<file path="src/rtl/UART.vh">
// rtl/UART.vh - shared UART baud constants and parity mode encodings
`ifndef UART_VH
`define UART_VH

// Clock cycles per serial bit for common clock/baud pairs.
`define BAUD6M_CLK24M      4
`define BAUD3M_CLK24M      8
`define BAUD115200_CLK24M  208

// Parity mode encodings for the PARITY_MODE parameter.
`define UART_PARITY_NONE   0
`define UART_PARITY_EVEN   1
`define UART_PARITY_ODD    2

`endif

</file>
<file path="src/rtl/uart_tx_cfg_pkg.sv">
// rtl/uart_tx_cfg_pkg.sv - shared types, constants and parity helper for the UART transmitter
//
// Purpose: FSM state encoding, parity mode constants (taken from UART.vh)
// and the parity computation used when a word is popped from the FIFO.
package uart_tx_cfg_pkg;

`include "UART.vh"

  localparam int DEFAULT_CLKS_PER_BIT = `BAUD6M_CLK24M;
  localparam int PARITY_NONE          = `UART_PARITY_NONE;
  localparam int PARITY_EVEN          = `UART_PARITY_EVEN;
  localparam int PARITY_ODD           = `UART_PARITY_ODD;

  typedef enum logic [2:0] {
    ST_IDLE,
    ST_START,
    ST_DATA,
    ST_PARITY,
    ST_STOP
  } tx_state_e;

  // Data is zero-extended to 9 bits by the caller; the extra zeros do not
  // change the XOR, so one helper covers every legal DATA_BITS.
  function automatic logic parity_bit(input logic [8:0] data, input logic odd);
    return (^data) ^ odd;
  endfunction

endpackage

</file>
<file path="src/rtl/uart_fifo.sv">
// rtl/uart_fifo.sv - synchronous FIFO holding words queued for transmission
//
// Purpose: power-of-two deep FIFO with fall-through read data.
// Ports:
//   clk_i    - clock, rising edge
//   rst_ni   - asynchronous active-low reset (clears pointers and count)
//   push_i   - write wdata_i this edge (ignored when full)
//   wdata_i  - word to write
//   pop_i    - discard the head word this edge (ignored when empty)
//   rdata_o  - head word, valid whenever empty_o is 0
//   count_o  - number of words held
//   full_o   - count_o == DEPTH
//   empty_o  - count_o == 0
module uart_fifo #(
  parameter int WIDTH = 8,
  parameter int DEPTH = 4
) (
  input  logic                     clk_i,
  input  logic                     rst_ni,
  input  logic                     push_i,
  input  logic [WIDTH-1:0]         wdata_i,
  input  logic                     pop_i,
  output logic [WIDTH-1:0]         rdata_o,
  output logic [$clog2(DEPTH):0]   count_o,
  output logic                     full_o,
  output logic                     empty_o
);

  localparam int AW   = $clog2(DEPTH);
  localparam int CNTW = AW + 1;

  logic [WIDTH-1:0] mem_q [DEPTH];
  logic [AW-1:0]    wr_q, wr_d;
  logic [AW-1:0]    rd_q, rd_d;
  logic [CNTW-1:0]  count_q, count_d;
  logic             do_push, do_pop;

  assign full_o  = (count_q == CNTW'(DEPTH));
  assign empty_o = (count_q == '0);
  assign count_o = count_q;
  assign rdata_o = mem_q[rd_q];

  assign do_push = push_i & ~full_o;
  assign do_pop  = pop_i & ~empty_o;

  // DEPTH is a power of two, so plain pointer increment wraps correctly.
  always_comb begin
    wr_d    = wr_q;
    rd_d    = rd_q;
    count_d = count_q;
    if (do_push) wr_d = wr_q + AW'(1);
    if (do_pop)  rd_d = rd_q + AW'(1);
    case ({do_push, do_pop})
      2'b10:   count_d = count_q + CNTW'(1);
      2'b01:   count_d = count_q - CNTW'(1);
      default: count_d = count_q;
    endcase
  end

  always_ff @(posedge clk_i or negedge rst_ni) begin
    if (!rst_ni) begin
      wr_q    <= '0;
      rd_q    <= '0;
      count_q <= '0;
    end else begin
      wr_q    <= wr_d;
      rd_q    <= rd_d;
      count_q <= count_d;
    end
  end

  // Storage needs no reset: entries are only read after being written.
  always_ff @(posedge clk_i) begin
    if (do_push) mem_q[wr_q] <= wdata_i;
  end

endmodule

</file>
<file path="src/rtl/uart_tx_cfg.sv">
// rtl/uart_tx_cfg.sv - configurable UART transmitter with transmit FIFO
//
// Purpose: accepts words on a valid/ready handshake into a FIFO and sends
// them as UART frames: START, DATA_BITS data bits LSB first, optional
// parity, STOP_BITS stop bits. Frames follow each other with no idle gap.
// Ports:
//   clk        - sole clock, rising edge
//   reset      - asynchronous active-low reset
//   in_data    - word to transmit
//   in_valid   - in_data presented this cycle
//   in_ready   - FIFO can accept a word this cycle
//   tx         - serial line, idle high
//   tx_busy    - a frame is on the line
//   fifo_count - words held in the FIFO
module uart_tx_cfg
  import uart_tx_cfg_pkg::*;
#(
  parameter int CLKS_PER_BIT = DEFAULT_CLKS_PER_BIT,
  parameter int DATA_BITS    = 8,
  parameter int PARITY_MODE  = PARITY_EVEN,
  parameter int STOP_BITS    = 1,
  parameter int FIFO_DEPTH   = 4
) (
  input  logic                          clk,
  input  logic                          reset,
  input  logic [DATA_BITS-1:0]          in_data,
  input  logic                          in_valid,
  output logic                          in_ready,
  output logic                          tx,
  output logic                          tx_busy,
  output logic [$clog2(FIFO_DEPTH):0]   fifo_count
);

  localparam int             CW         = $clog2(CLKS_PER_BIT);
  localparam logic [CW-1:0]  BAUD_LAST  = CW'(CLKS_PER_BIT - 1);
  localparam logic [3:0]     DATA_LAST  = 4'(DATA_BITS - 1);
  localparam logic [3:0]     STOP_LAST  = 4'(STOP_BITS - 1);
  localparam logic           HAS_PARITY = (PARITY_MODE != PARITY_NONE);
  localparam logic           ODD_PARITY = (PARITY_MODE == PARITY_ODD);

  tx_state_e             state_q, state_d;
  logic [CW-1:0]         baud_q, baud_d;
  logic [3:0]            bit_q, bit_d;
  logic [DATA_BITS-1:0]  shift_q, shift_d;
  logic                  par_q, par_d;
  logic                  tx_q, tx_d;
  logic                  busy_q, busy_d;
  logic                  ready_q;

  logic                  push, pop;
  logic [DATA_BITS-1:0]  fifo_rdata;
  logic                  fifo_full, fifo_empty;
  logic [8:0]            word_ext;
  logic                  bit_end;

  uart_fifo #(
    .WIDTH (DATA_BITS),
    .DEPTH (FIFO_DEPTH)
  ) u_fifo (
    .clk_i   (clk),
    .rst_ni  (reset),
    .push_i  (push),
    .wdata_i (in_data),
    .pop_i   (pop),
    .rdata_o (fifo_rdata),
    .count_o (fifo_count),
    .full_o  (fifo_full),
    .empty_o (fifo_empty)
  );

  // ready_q holds in_ready low during reset and through the release edge.
  assign in_ready = ready_q & ~fifo_full;
  assign push     = in_valid & in_ready;
  assign tx       = tx_q;
  assign tx_busy  = busy_q;
  assign bit_end  = (baud_q == BAUD_LAST);

  always_comb begin
    word_ext = '0;
    word_ext[DATA_BITS-1:0] = fifo_rdata;
  end

  always_comb begin
    state_d = state_q;
    baud_d  = bit_end ? '0 : baud_q + CW'(1);
    bit_d   = bit_q;
    shift_d = shift_q;
    par_d   = par_q;
    tx_d    = tx_q;
    busy_d  = busy_q;
    pop     = 1'b0;

    case (state_q)
      ST_IDLE: begin
        baud_d = '0;
        tx_d   = 1'b1;
        busy_d = 1'b0;
        if (!fifo_empty) begin
          pop     = 1'b1;
          shift_d = fifo_rdata;
          par_d   = parity_bit(word_ext, ODD_PARITY);
          tx_d    = 1'b0;
          busy_d  = 1'b1;
          state_d = ST_START;
        end
      end

      ST_START: begin
        if (bit_end) begin
          state_d = ST_DATA;
          bit_d   = '0;
          tx_d    = shift_q[0];
          shift_d = shift_q >> 1;
        end
      end

      ST_DATA: begin
        if (bit_end) begin
          if (bit_q == DATA_LAST) begin
            bit_d = '0;
            if (HAS_PARITY) begin
              state_d = ST_PARITY;
              tx_d    = par_q;
            end else begin
              state_d = ST_STOP;
              tx_d    = 1'b1;
            end
          end else begin
            bit_d   = bit_q + 4'd1;
            tx_d    = shift_q[0];
            shift_d = shift_q >> 1;
          end
        end
      end

      ST_PARITY: begin
        if (bit_end) begin
          state_d = ST_STOP;
          bit_d   = '0;
          tx_d    = 1'b1;
        end
      end

      ST_STOP: begin
        if (bit_end) begin
          if (bit_q == STOP_LAST) begin
            bit_d = '0;
            // Chain straight into the next START when more words wait.
            if (!fifo_empty) begin
              pop     = 1'b1;
              shift_d = fifo_rdata;
              par_d   = parity_bit(word_ext, ODD_PARITY);
              tx_d    = 1'b0;
              state_d = ST_START;
            end else begin
              tx_d    = 1'b1;
              busy_d  = 1'b0;
              state_d = ST_IDLE;
            end
          end else begin
            bit_d = bit_q + 4'd1;
          end
        end
      end

      default: begin
        state_d = ST_IDLE;
        baud_d  = '0;
        bit_d   = '0;
        tx_d    = 1'b1;
        busy_d  = 1'b0;
      end
    endcase
  end

  always_ff @(posedge clk or negedge reset) begin
    if (!reset) begin
      state_q <= ST_IDLE;
      baud_q  <= '0;
      bit_q   <= '0;
      shift_q <= '0;
      par_q   <= 1'b0;
      tx_q    <= 1'b1;
      busy_q  <= 1'b0;
      ready_q <= 1'b0;
    end else begin
      state_q <= state_d;
      baud_q  <= baud_d;
      bit_q   <= bit_d;
      shift_q <= shift_d;
      par_q   <= par_d;
      tx_q    <= tx_d;
      busy_q  <= busy_d;
      ready_q <= 1'b1;
    end
  end

endmodule
</file>
<file path="config.mk">
export PLATFORM = ihp-sg13g2
export DESIGN_NAME = uart_tx_cfg
export DESIGN_NICKNAME = d
export VERILOG_FILES = /design/src/rtl/uart_tx_cfg_pkg.sv /design/src/rtl/uart_fifo.sv /design/src/rtl/uart_tx_cfg.sv
export VERILOG_INCLUDE_DIRS = /design/src /design/src/rtl
export SDC_FILE = /design/constraint.sdc
export NUM_CORES = 1
export LEC_CHECK = 0
export BUFFER_PORTS_ARGS = -buffer_cell sg13g2_buf_2
export CORE_MARGIN = 22
export CORE_UTILIZATION = 35
export DETAILED_ROUTE_END_ITERATION = 12
export PLACE_DENSITY = 0.6
export REMOVE_ABC_BUFFERS = 1
export SKIP_LAST_GASP = 1
export SYNTH_ARGS = -nofsm -noshare
export SYNTH_HDL_FRONTEND = slang
export SYNTH_SLANG_ARGS = --single-unit
</file>
<file path="constraint.sdc">
create_clock -name clk -period 3 [get_ports clk]
set_input_delay 0.15 -clock clk [delete_from_list [all_inputs] [get_ports clk]]
set_output_delay 0.15 -clock clk [all_outputs]
set_load 0.1 [all_outputs]
</file>
### Yosys cells after proc, flatten, opt, wreduce, memory -nomap -nowiden

Memory sizes are Yosys's and may differ from the RTL's.
Index checks and enable logic that the tools add are counted.

| storage, ports and cells | value |
|---|---|
| output and inout port bits | 6 |
| register bits | 28 |
| word-level logic and storage cells | 108 |
| memory bits (writable) | 32 |
| bits of input ports | 11 |
| memories kept | 1 |

| operators by class | value |
|---|---|
| reduce and logical (&&, ||, !) cells | 16 |
| eq/ne operators | 19 |
| $add $sub $neg | 6 |
| muxes and demuxes | 47 |
| bitwise operators | 8 |

Memory list:

| name | depth | width | read ports | clocked after memory_dff | wr ports | line | RTL |
|---|---|---|---|---|---|---|---|
| u_fifo.mem_q | 4 | 8 | 1 | 0 | 1 | uart_fifo.sv:32 | `logic [WIDTH-1:0] mem_q [DEPTH];` |

Operator list:

| kind | number |
|---|---|
| $mux 8 | 6 |
| $pmux 8 s4 | 1 |
| $mux 3 | 7 |
| $mux 4 | 5 |
| $mux 1 | 19 |
| $ne 2x2->1 const B | 9 |
| $pmux 4 s4 | 1 |
| $pmux 3 s5 | 1 |
| $reduce_xor 9->1 | 1 |
| $reduce_and 4->1 | 2 |
| $reduce_and 7->1 | 1 |
| $add 2x1->2 const B | 3 |
| $eq 3x2->1 const B | 2 |
| $eq 3x3->1 const B | 2 |
| $logic_not 3->1 | 2 |
| $pmux 3 s2 | 1 |
| $reduce_and 6->1 | 1 |
| $pmux 1 s5 | 1 |
| $reduce_and 5->1 | 1 |
| $add 4x1->4 const B | 1 |
| $and 1x1->1 | 4 |
| $eq 2x2->1 const B | 2 |
| $eq 4x3->1 const B | 1 |
| $logic_not 4->1 | 1 |
| other kinds (15) | 21 |

### Logic depth before layout (Yosys ltp)

Gate-level depths: netlist (run 1).

| depth | value |
|---|---|
| depth in word-level cells | 8 |
| depth in mapped cells | 8 |
| gate-level depth less buffers | 6 |

### Modules after synthesis

Synthesis (run 1) repeated with hierarchy kept, for this count alone.

| unflattened totals | value |
|---|---|
| cells, all modules | 268 |
| area total of the unflattened synthesis | 5769.6 um^2 |

Modules (own cells, without submodules):

| module | area each (um^2) | times used | sequential area each (um^2) | cells an instance |
|---|---|---|---|---|
| uart_fifo | 3385.7 | 1 | 1910.6 | 129 |
| uart_tx_cfg | 2383.9 | 1 | 1028.8 | 139 |

### Least setup slack after synthesis (run 1)

Ideal clock, no wire load.

| timing path | value |
|---|---|
| path kind | register -> register |
| start point | register u_fifo.count_q[0], in the netlist u_fifo.count_o[0] |
| end point | memory u_fifo.mem_q[0][0] |
| data arrival time | 2.047 ns |
| required time | 2.878 ns |
| setup time | 0.122 ns |
| stages on the path, launching flop included | 6 |
| setup slack | 0.832 ns |
| period minus slack after synthesis | 2.168 ns |
| path buffers | 0 |
| cell sequence | dfrbpq_1 -> nor2_1 -> a21oi_1 -> nand2_1 -> nor3_2 -> mux2_1 |

| on the way | value |
|---|---|
| word-level cells in the longest chain between the ends | 7 |

Ends and longest elaborated chain:

| item | line | RTL |
|---|---|---|
| start, declared | uart_fifo.sv:35 | `logic [CNTW-1:0] count_q, count_d;` |
| start signal, assigned | uart_fifo.sv:68 | `count_q <= count_d;` |
| $eq 3x3->1 | uart_fifo.sv:38 | `assign full_o = (count_q == CNTW'(DEPTH));` |
| $not 1->1 | uart_tx_cfg.sv:72 | `assign in_ready = ready_q & ~fifo_full;` |
| $and 1x1->1 | uart_tx_cfg.sv:72 |  |
| named net in_ready | uart_tx_cfg.sv:28 | `output logic in_ready,` |
| $and 1x1->1 | uart_tx_cfg.sv:73 | `assign push = in_valid & in_ready;` |
| $and 1x1->1 | uart_fifo.sv:43 | `assign do_push = push_i & ~full_o;` |
| $mux 1 | uart_fifo.sv:74 | `if (do_push) mem_q[wr_q] <= wdata_i;` |
| $mux 1 (not written as such) | uart_fifo.sv:74 |  |
| end, declared | uart_fifo.sv:32 |  |

The timed path passes the listed nets, and every way through them passes these cells.

### Worst setup path after layout (run 1)

| timing path | value |
|---|---|
| start point | register state_q[0] |
| end point | register shift_q[1] |

| on the way | value |
|---|---|
| word-level cells in the longest chain between the ends | 3 |
| elaborated cells on any way between the ends | 12 |
| those cells by class | eq/ne: 8; mux: 1; reduce/logical: 3 |

Ends and longest elaborated chain:

| item | line | RTL |
|---|---|---|
| start, declared | uart_tx_cfg.sv:41 | `tx_state_e state_q, state_d;` |
| start signal, assigned | uart_tx_cfg.sv:187 | `state_q <= state_d;` |
| $eq 3x3->1, or another cell as far along | uart_tx_cfg.sv:93 | `case (state_q)` |
| $reduce_bool 4->1 (no line) or $ne 2x2->1 (tied branches) | n/a |  |
| $reduce_and 6->1 (no line) | n/a |  |
| end signal, assigned | uart_tx_cfg.sv:190 | `shift_q <= shift_d;` |
| end, declared | uart_tx_cfg.sv:44 | `logic [DATA_BITS-1:0] shift_q, shift_d;` |

Several ways; a longest one is shown, not always the timed one.
A chain may end at the register's enable or synchronous reset.

==> out/metrics.cfg, run 1 <==
[drt]
vias = 1869
first_pass_iters = 4
drt-initial-drc-count = 85
wl_um = 7940
post_drt_via_cell_ratio = 5.82
drtAntennaViolNets = 0
detail_route.wl_per_cell_um = 24.7
drc = 0

[power_and_ir_drop]
switching_share = 0.258
p_clk_frac = 0.175
powerDensity_mw_per_mm2 = 576
cellInternalPower_mw = 2.65
vdd_ir_drop_max_v = 0.00404
leakagePower_nw = 590
switchingPower_uw = 922
combPwrFrac = 0.339
power_frac_seq = 0.486

[floorplanning]
io_pins = 17
rows = 32
tap_cells = 0
die_h_um = 169
design.core.area_mm2 = 0.0151
die_area_mm2 = 0.0285
initial_core_util = 0.362
die_w_um = 169

[placed_design]
place_hpwl_um = 5810
place.gp.congestion = 0.470
dp_cells = 300
dpl-instance-area_mm2 = 0.00579
pre_cts_slack_ns = 1.31
portBuffers = 16

[logic_synthesis]
synth_ff_type = dfrbpq_1
synth_most_common_cell = dfrbpq_1
synth_cells = 254
synth_area_leader_cell = dfrbpq_1
synth_warnings = 1
yosys.cell_types.count = 29
synth_top_area_share = 0.538
synth.ff_latch_count = 60
synth_top_cells_by_count = dfrbpq_1 (60), mux2_1 (49), o21ai_1 (19), xnor2_1 (15), nor2_1 (14)
avgSynthCellArea_um2 = 21.5
synth.area.top_cells = dfrbpq_1 (54%), mux2_1 (16%), mux4_1 (5.6%), xnor2_1 (4.0%), o21ai_1 (3.2%)
yosysSeqAreaShare = 0.538
syn_area_mm2 = 0.00546

[timing]
fin_ws_ns = 1.31
drv_fanout = 1
setup_tns_ns = 0
fmax_mhz = 592
setup_viol = 0
relSlewSlack = 0.711
max_slew.worst_pin.slew_ns = 0.725
final_max_slew_viol_count = 0
rsz0062_at_grt = no
post-route-period-util = 0.563
period_needed_ns = 1.69
final-hold-violation-count = 0
skew_ns = 0.00781

[setup_path]
end_kind = flop
critPathLaunchType = flop
crit_buf_inv = 2
crit_start = state_q[0]
slowest_delay_ns = 0.59
cpMaxStageDelayCell = a221oi_1
reg2reg_from = state_q[0]
cp.arrival_ns = 1.89
crit_chain = buf_1 > inv_1 > nand2b_1 > o21ai_1 > a221oi_1 > mux2_1
cp_top_family = compound AO/OA/AOI/OAI gates
crit_fanout = 8
rrSetupSlack_ns = 1.31
path_class = reg2reg
crit_required_ns = 3.20

[layout]
n_antenna_cell = 0
area_growth_pct = 13.7
fillCellCount = 916
regArea_mm2 = 0.00294
multi_input_area_mm2 = 0.00234
finalNetCount = 330
final_cells = 321
final_util = 0.411
final_cell_area_mm2 = 0.00621
drive_above_1_share = 0.112

[global_routing]
antenna_found_initial = 0
overflow = 0
grt_pass1_wl_um = 13100
grt_pass1_vias = 2075
track_usage = 0.0413
grt_start_max_net_pins = 17

[clock_tree]
root_buffer = buf_4
clk_pin_slew_ns = 0.03
clockBufferDepth = 2
numCtsBuffers = 17
cts.htree.levels = 4
cts_num_sinks = 60
cts_hold_buf = 0
cts_setup_buffers = 0
cts_tree = built
clkLatencyLatePin_ns = 0.33
cts_resized = 0

[hold_path]
worstHoldStart = in_data[6]
hold_path.class = in2reg

[job]
maxCapViolations = 0

[status]
status = finished, violations left
violations = fanout limit

kinds of logic after synthesis:
kind of cell / synth area share
AOI/OAI and AO/OA: 0.0571
xor gates and xnor gates: 0.0532
buffers and inverters: 0.0322
DFF: 0.538
muxes: 0.222
other: 0.00133
and+or+nand+nor: 0.0957
state kept, by name, summed over array words and instances, names as in the netlist:
name            count
baud_q              2
bit_q               4
par_q               1
ready_q             1
shift_q             8
state_q             3
tx                  1
tx_busy             1
u_fifo.count_o      3
u_fifo.mem_q       32
u_fifo.rd_q         2
u_fifo.wr_q         2
placed cells by master, fill, tap and decap left out, drive strengths merged:
| cell | netlist | routed |
|---|---|---|
| or2 | 3 | 3 |
| mux4 | 8 | 8 |
| nor2b | 5 | 5 |
| mux2 | 50 | 50 |
| inv | 8 | 12 |
| or4 | 1 | 1 |
| nand4 | 4 | 4 |
| a21o | 2 | 2 |
| nand2 | 13 | 13 |
| nand2b | 7 | 7 |
| nand3b | 1 | 1 |
| nand3 | 5 | 5 |
| nor2 | 14 | 14 |
| buf | 14 | 45 |
| tiehi | 1 | 33 |
| nor3 | 2 | 2 |
| o21ai | 19 | 19 |
| dfrbpq | 60 | 60 |
| xor2 | 5 | 5 |
| a21oi | 11 | 11 |
| and2 | 5 | 5 |
| xnor2 | 15 | 15 |
| a221oi | 1 | 1 |
path summary, 6_finish.rpt:
kind | endpoint | cells past startpoint
hold reg to reg | baud_q[0] | 1
setup reg to reg | shift_q[1] | 6
setup / recovery | shift_q[1] | 6
min in group asynchronous | state_q[0] | 1
max in group asynchronous | shift_q[4] | 3
hold / removal | u_fifo.mem_q[3][6] | 2
power by group through the flow:
stage               logic, mW  clock network [mW]  registers (mW)
finish                   1.21               0.627            1.74
global route             1.32               0.675            1.77
CTS                      1.23               0.642            1.74
detailed placement       1.23                   0            1.75
global placement         1.21                   0            1.75
floorplan               0.902                   0            1.82
stage by stage:
stage	hold WS, ns	power (mW)
after detailed placement	0.278	2.98
final	0.0372	3.57
after floorplan	0.247	2.73
after global routing	0.00849	3.76
after CTS	0.0197	3.62
after global placement	0.275	2.95
cell type report:
type	count	share of cell area
Inverter	8	0.00702
Tie cell	33	0.0386
Timing Repair Buffer	28	0.0374
Clock inverter	4	0.00351
Clock buffer	17	0.0631
Sequential cell	60	0.474
Multi-Input combinational cell	171	0.377
layer usage:
layer   wire, µm  up-vias  part of all wire  GRT usage
Metal1         -     1041                 -          -
Metal5         0        -                 0          0
Metal4        36        0            0.0045          0
Metal3      3470       10              0.44     0.0657
Metal2      4440      818              0.56      0.104
(Power assumes the default switching activity.)
==> inputs of run 2 (changes only) <==
--- a/config.mk
+++ b/config.mk
@@ -10,7 +10,7 @@
 export CORE_MARGIN = 22
 export CORE_UTILIZATION = 35
 export DETAILED_ROUTE_END_ITERATION = 12
-export PLACE_DENSITY = 0.6
+export PLACE_DENSITY = 0.62
 export REMOVE_ABC_BUFFERS = 1
 export SKIP_LAST_GASP = 1
 export SYNTH_ARGS = -nofsm -noshare
==> constraint.sdc (replaced) <==
create_clock -name clk -period 1.4 [get_ports clk]
set_input_delay 0.07 -clock clk [delete_from_list [all_inputs] [get_ports clk]]
set_output_delay 0.07 -clock clk [all_outputs]
set_load 0.1 [all_outputs]
==> out/metrics.cfg, run 2 (synthesis gave the netlist of run 1 again) <==
[global_routing]
grt_pass1_vias = 2201
grt_pass1_wl_um = 13400
antenna_found_initial = 0
overflow = 0
track_usage = 0.0419
grt_start_max_net_pins = 17

[setup_path]
cp.arrival_ns = 1.48
reg2reg_to = u_fifo.mem_q[1][3]
crit_start = u_fifo.count_o[0]
crit_required_ns = 1.61
reg2reg_from = u_fifo.count_o[0]
critPathLaunchType = flop
rrSetupSlack_ns = 0.13
crit_fanout = 8
crit_end = u_fifo.mem_q[1][3]
path_class = reg2reg
end_kind = flop
worstRegToRegCells = 6

[layout]
final_common_cell = dfrbpq_1
top_regs = u_fifo.mem_q: 32 flops, shift_q: 8 flops, bit_q: 4 flops
largest_reg_flops = 32
top_register = u_fifo.mem_q
final_cell_area_mm2 = 0.00648
final_cell_mix = dfrbpq_1 (60), mux2_1 (49), tiehi (33), buf_2 (23), o21ai_1 (19)
n_antenna_cell = 0
drive_above_1_share = 0.132
area_growth_pct = 18.6
finalNetCount = 350

[job]
maxCapViolations = 0

[floorplanning]
die_h_um = 169
rows = 32
initial_core_util = 0.362
die_area_mm2 = 0.0285
design.core.area_mm2 = 0.0151
die_w_um = 169
tap_cells = 0
io_pins = 17

[placed_design]
place.gp.congestion = 0.473
pre_cts_slack_ns = 0.107
dpl-instance-area_mm2 = 0.00589
place_hpwl_um = 5900
portBuffers = 16

[timing]
fin_ws_ns = 0.132
max_slew.worst_pin.slew_ns = 0.253
setup_viol = 0
fmax_mhz = 789
post-route-period-util = 0.906
period_needed_ns = 1.27
final_max_slew_viol_count = 0
final-hold-violation-count = 0
skew_ns = 0.00499
relSlewSlack = 0.899
rsz0062_at_grt = no
setup_tns_ns = 0
drv_fanout = 1

[drt]
wl_metal3_um = 3620
post_drt_via_cell_ratio = 5.79
vias = 1973
wirelength_metal2_um = 4460
drc = 0
dr_wl_metal4_um = 82
drt-initial-drc-count = 80
detail_route.wl_per_cell_um = 23.9
first_pass_iters = 4
drtAntennaViolNets = 0
wl_um = 8170

[clock_tree]
cts_resized = 0
cts.htree.levels = 4
root_buffer = buf_4
numCtsBuffers = 17
clockBufferDepth = 2
cts_num_sinks = 60
clkLatencyLatePin_ns = 0.33
clk_pin_slew_ns = 0.03
cts_tree = built

[status]
violations = fanout limit
status = finished, violations left

[power_and_ir_drop]
leakagePower_nw = 577
vdd_ir_drop_max_v = 0.0473
powerDensity_mw_per_mm2 = 1200

[hold_path]
hold_path.class = in2reg

[run 2: changes by cell type in the layout (fill, tap and decap cells not counted)]
cell,previous run,this run
buf_8,16,18
buf_1,12,14
dlygate4sd3_1,0,9
buf_2,16,23
[run 2: how the worst min path moves through the flow]
stage,startpoint,to,slack [ns],depth (start not counted)
6_report,in_valid,u_fifo.wr_q[1],0.05,4
5_1_grt,in_valid,u_fifo.wr_q[0],0.06,3
4_1_cts,in_valid,u_fifo.wr_q[1],0.04,4
3_5_place_dp,baud_q[0],baud_q[0],0.28,1
3_3_place_gp,baud_q[0],baud_q[0],0.27,1
2_1_floorplan,reset,baud_q[0],0.17,0
[run 2: critical path, cell delays in order (launching register included)]
cell and delay, ns:
dfrbpq_1 0.26, nor2_1 0.07, a21oi_1 0.12, and2_1 0.21
nand3b_1 0.14, buf_2 0.18, mux2_1 0.16
[run 2: layout make-up]
| class | count | area, µm² |
|---|---|---|
| tie cells | 33 | 240 |
| clock inverters | 4 | 21.8 |
| flip-flops and latches | 60 | 2940 |
| inverters | 8 | 43.5 |
| repair buffers | 48 | 504 |
| clock buffers | 17 | 392 |
| multi-input cells | 171 | 2340 |
| fillers | 907 | 8620 |
[run 2: metal layers]
metal   vias to the layer above  share of wire  global-route usage
Metal1                     1079              -                   -
Metal2                      870           0.55               0.102
Metal3                       22           0.44              0.0688
Metal4                        2          0.010            0.000476
Metal5                        -        0.00073                   0
[run 2: repair_timing]
item	in CTS	in global routing
hold buffers	9	0
endpoints found under the setup margin	0	1
endpoints found under the hold margin	36	0
setup buffers	0	4
[run 2: stage by stage]
stage	total power, mW	hold WS, ns	std cells	util
after global placement	6.39	0.272	307	0.390
after global routing	8.16	0.0613	341	0.429
final	7.76	0.0531	341	0.429
after floorplan	5.84	0.167	272	-
after detailed placement	6.43	0.280	307	0.390
after CTS	7.80	0.0379	337	0.427
[run 2: power breakdown]
group	switching [mW]	total, mW	internal, mW
combinational	1.19	2.67	1.48
sequential	0.334	3.75	3.41
clock	0.480	1.35	0.866
total	2.00	7.76	5.76
==> inputs of run 3 (changes only) <==
--- a/config.mk
+++ b/config.mk
@@ -6,11 +6,11 @@
 export SDC_FILE = /design/constraint.sdc
 export NUM_CORES = 1
 export LEC_CHECK = 0
-export BUFFER_PORTS_ARGS = -buffer_cell sg13g2_buf_2
 export CORE_MARGIN = 22
 export CORE_UTILIZATION = 35
 export DETAILED_ROUTE_END_ITERATION = 12
-export PLACE_DENSITY = 0.62
+export DONT_BUFFER_PORTS = 1
+export PLACE_DENSITY = 0.6
 export REMOVE_ABC_BUFFERS = 1
 export SKIP_LAST_GASP = 1
 export SYNTH_ARGS = -nofsm -noshare
==> out/metrics.cfg, run 3 (synthesis gave the netlist of run 1 again) <==
[timing]
fmax_mhz = 761
max_slew.worst_pin.slew_ns = 0.492
final_max_slew_viol_count = 0
final-hold-violation-count = 0
setup_viol = 0
period_needed_ns = 1.31
rsz0062_at_grt = yes
relSlewSlack = 0.804
post-route-period-util = 0.939
drv_fanout = 1
skew_ns = 0.00679

[setup_path]
cp_common_cell = o21ai_1
critPathLaunchType = flop
reg2reg_from = bit_q[1]
cpMaxStageDelayCell = or4_1
crit_end = u_fifo.count_o[1]
crit_required_ns = 1.59
crit_chain = or4_1 > o21ai_1 > nand2_2 > nand2b_1 > o21ai_1 > xor2_1
crit_start = bit_q[1]
path_class = reg2reg
end_kind = flop
cp.arrival_ns = 1.51
cp_top_family = simple AND/OR/NAND/NOR gates
crit_fanout = 6
slowest_delay_ns = 0.23
reg2reg_to = u_fifo.count_o[1]
rrSetupSlack_ns = 0.09
crit_cells = 6
crit_buf_inv = 0
worstRegToRegCells = 6

[power_and_ir_drop]
powerDensity_mw_per_mm2 = 1210
vdd_ir_drop_max_v = 0.00957
leakagePower_nw = 585
finalPower_mw = 7.74

[floorplanning]
rows = 32
io_pins = 17
design.core.area_mm2 = 0.0151
die_h_um = 169
initial_core_util = 0.362
die_area_mm2 = 0.0285
tap_cells = 0
die_w_um = 169

[clock_tree]
numCtsBuffers = 17
clockBufferDepth = 2
root_buffer = buf_4
cts.htree.levels = 4
clk_pin_slew_ns = 0.03
cts_tree = built
cts_num_sinks = 60
clkLatencyLatePin_ns = 0.33
cts_setup_buffers = 0

[placed_design]
place.gp.congestion = 0.468
dp_cells = 295
portBuffers = 0
place_hpwl_um = 5830
dpl-instance-area_mm2 = 0.00577

[global_routing]
overflow = 0
grt_pass1_vias = 2092
grt_pass1_wl_um = 13400
track_usage = 0.0425
grt_start_max_net_pins = 29
antenna_found_initial = 0

[layout]
drive_above_1_share = 0.0816
area_growth_pct = 16.9
final_util = 0.423
final_cell_mix = dfrbpq_1 (60), mux2_1 (49), tiehi (33), buf_1 (21), o21ai_1 (19)
n_antenna_cell = 0
final_cell_area_mm2 = 0.00638
top_register = u_fifo.mem_q
finalNetCount = 340
final_common_cell = dfrbpq_1
top_regs = u_fifo.mem_q: 32 flops, shift_q: 8 flops, bit_q: 4 flops
final_cells = 331
largest_reg_flops = 32
fillCellCount = 894

[drt]
drc = 0
drtAntennaViolNets = 0
post_drt_via_cell_ratio = 5.92
wl_um = 8210
drt-initial-drc-count = 93
vias = 1958
first_pass_iters = 4
detail_route.wl_per_cell_um = 24.8

[status]
status = finished, violations left
violations = fanout limit

[hold_path]
hold_path.class = reg2reg

[job]
maxCapViolations = 0

[run 3: changes by cell type in the layout (fill, tap and decap cells not counted)]
| cell | previous run | this run |
|---|---|---|
| buf_1 | 14 | 21 |
| buf_2 | 23 | 5 |
| dlygate4sd3_1 | 9 | 10 |
[run 3: stage by stage]
step                      setup WS, ns  hold WS (ns)  setup TNS, ns
after floorplan                 -0.887         0.167         -32.33
after global placement           0.111         0.185              0
after detailed placement        0.0983         0.181              0
after CTS                       0.0872         0.287              0
after global routing           -0.0252         0.282        -0.0598
final                           0.0861         0.289              0
[run 3: how the worst min path moves through the flow]
| stage | start | end | slack, ns | cells past startpoint |
|---|---|---|---|---|
| floorplan | reset | baud_q[0] | 0.17 | 0 |
| global placement | reset | bit_q[1] | 0.19 | 0 |
| detailed placement | reset | bit_q[1] | 0.18 | 0 |
| CTS | baud_q[0] | baud_q[0] | 0.29 | 1 |
| global route | in_data[7] | u_fifo.mem_q[3][7] | 0.28 | 2 |
| finish | baud_q[0] | baud_q[0] | 0.29 | 1 |
[run 3: what timing repair did]
action,4_1_cts,5_1_grt
hold buffers,10,0
endpoints found under the setup margin,0,23
resized for setup,0,2
hold endpoints to repair,62,0
[run 3: worst reg2reg max path, stage by stage (launching register included)]
cell and delay [ns]:
dfrbpq_1 0.22, or4_1 0.23, o21ai_1 0.17, nand2_2 0.17, nand2b_1 0.15, o21ai_1 0.12, xor2_1 0.12
[run 3: layout make-up]
class / count / area, µm² / share of cell area
clock buffer: 17 / 392 / 0.0614
clock inverter: 4 / 21.8 / 0.00341
inverter: 8 / 43.5 / 0.00682
multi-input combinational: 171 / 2340 / 0.366
sequential: 60 / 2940 / 0.460
tie: 33 / 240 / 0.0375
timing repair buffer: 38 / 408 / 0.0640
[run 3: routing by layer]
| metal | vias to the layer above | GRT usage | wire length (µm) |
|---|---|---|---|
| Metal1 | 1061 | - | - |
| Metal4 | 0 | 0 | 37 |
| Metal5 | - | 0 | 0 |
| Metal3 | 10 | 0.0694 | 3660 |
| Metal2 | 887 | 0.104 | 4510 |
[run 3: power breakdown]
part | internal [mW] | total, mW | switching (mW)
Sequential | 3.41 | 3.73 | 0.316
Combinational | 1.44 | 2.65 | 1.21
Clock | 0.867 | 1.36 | 0.493
Total | 5.72 | 7.74 | 2.01
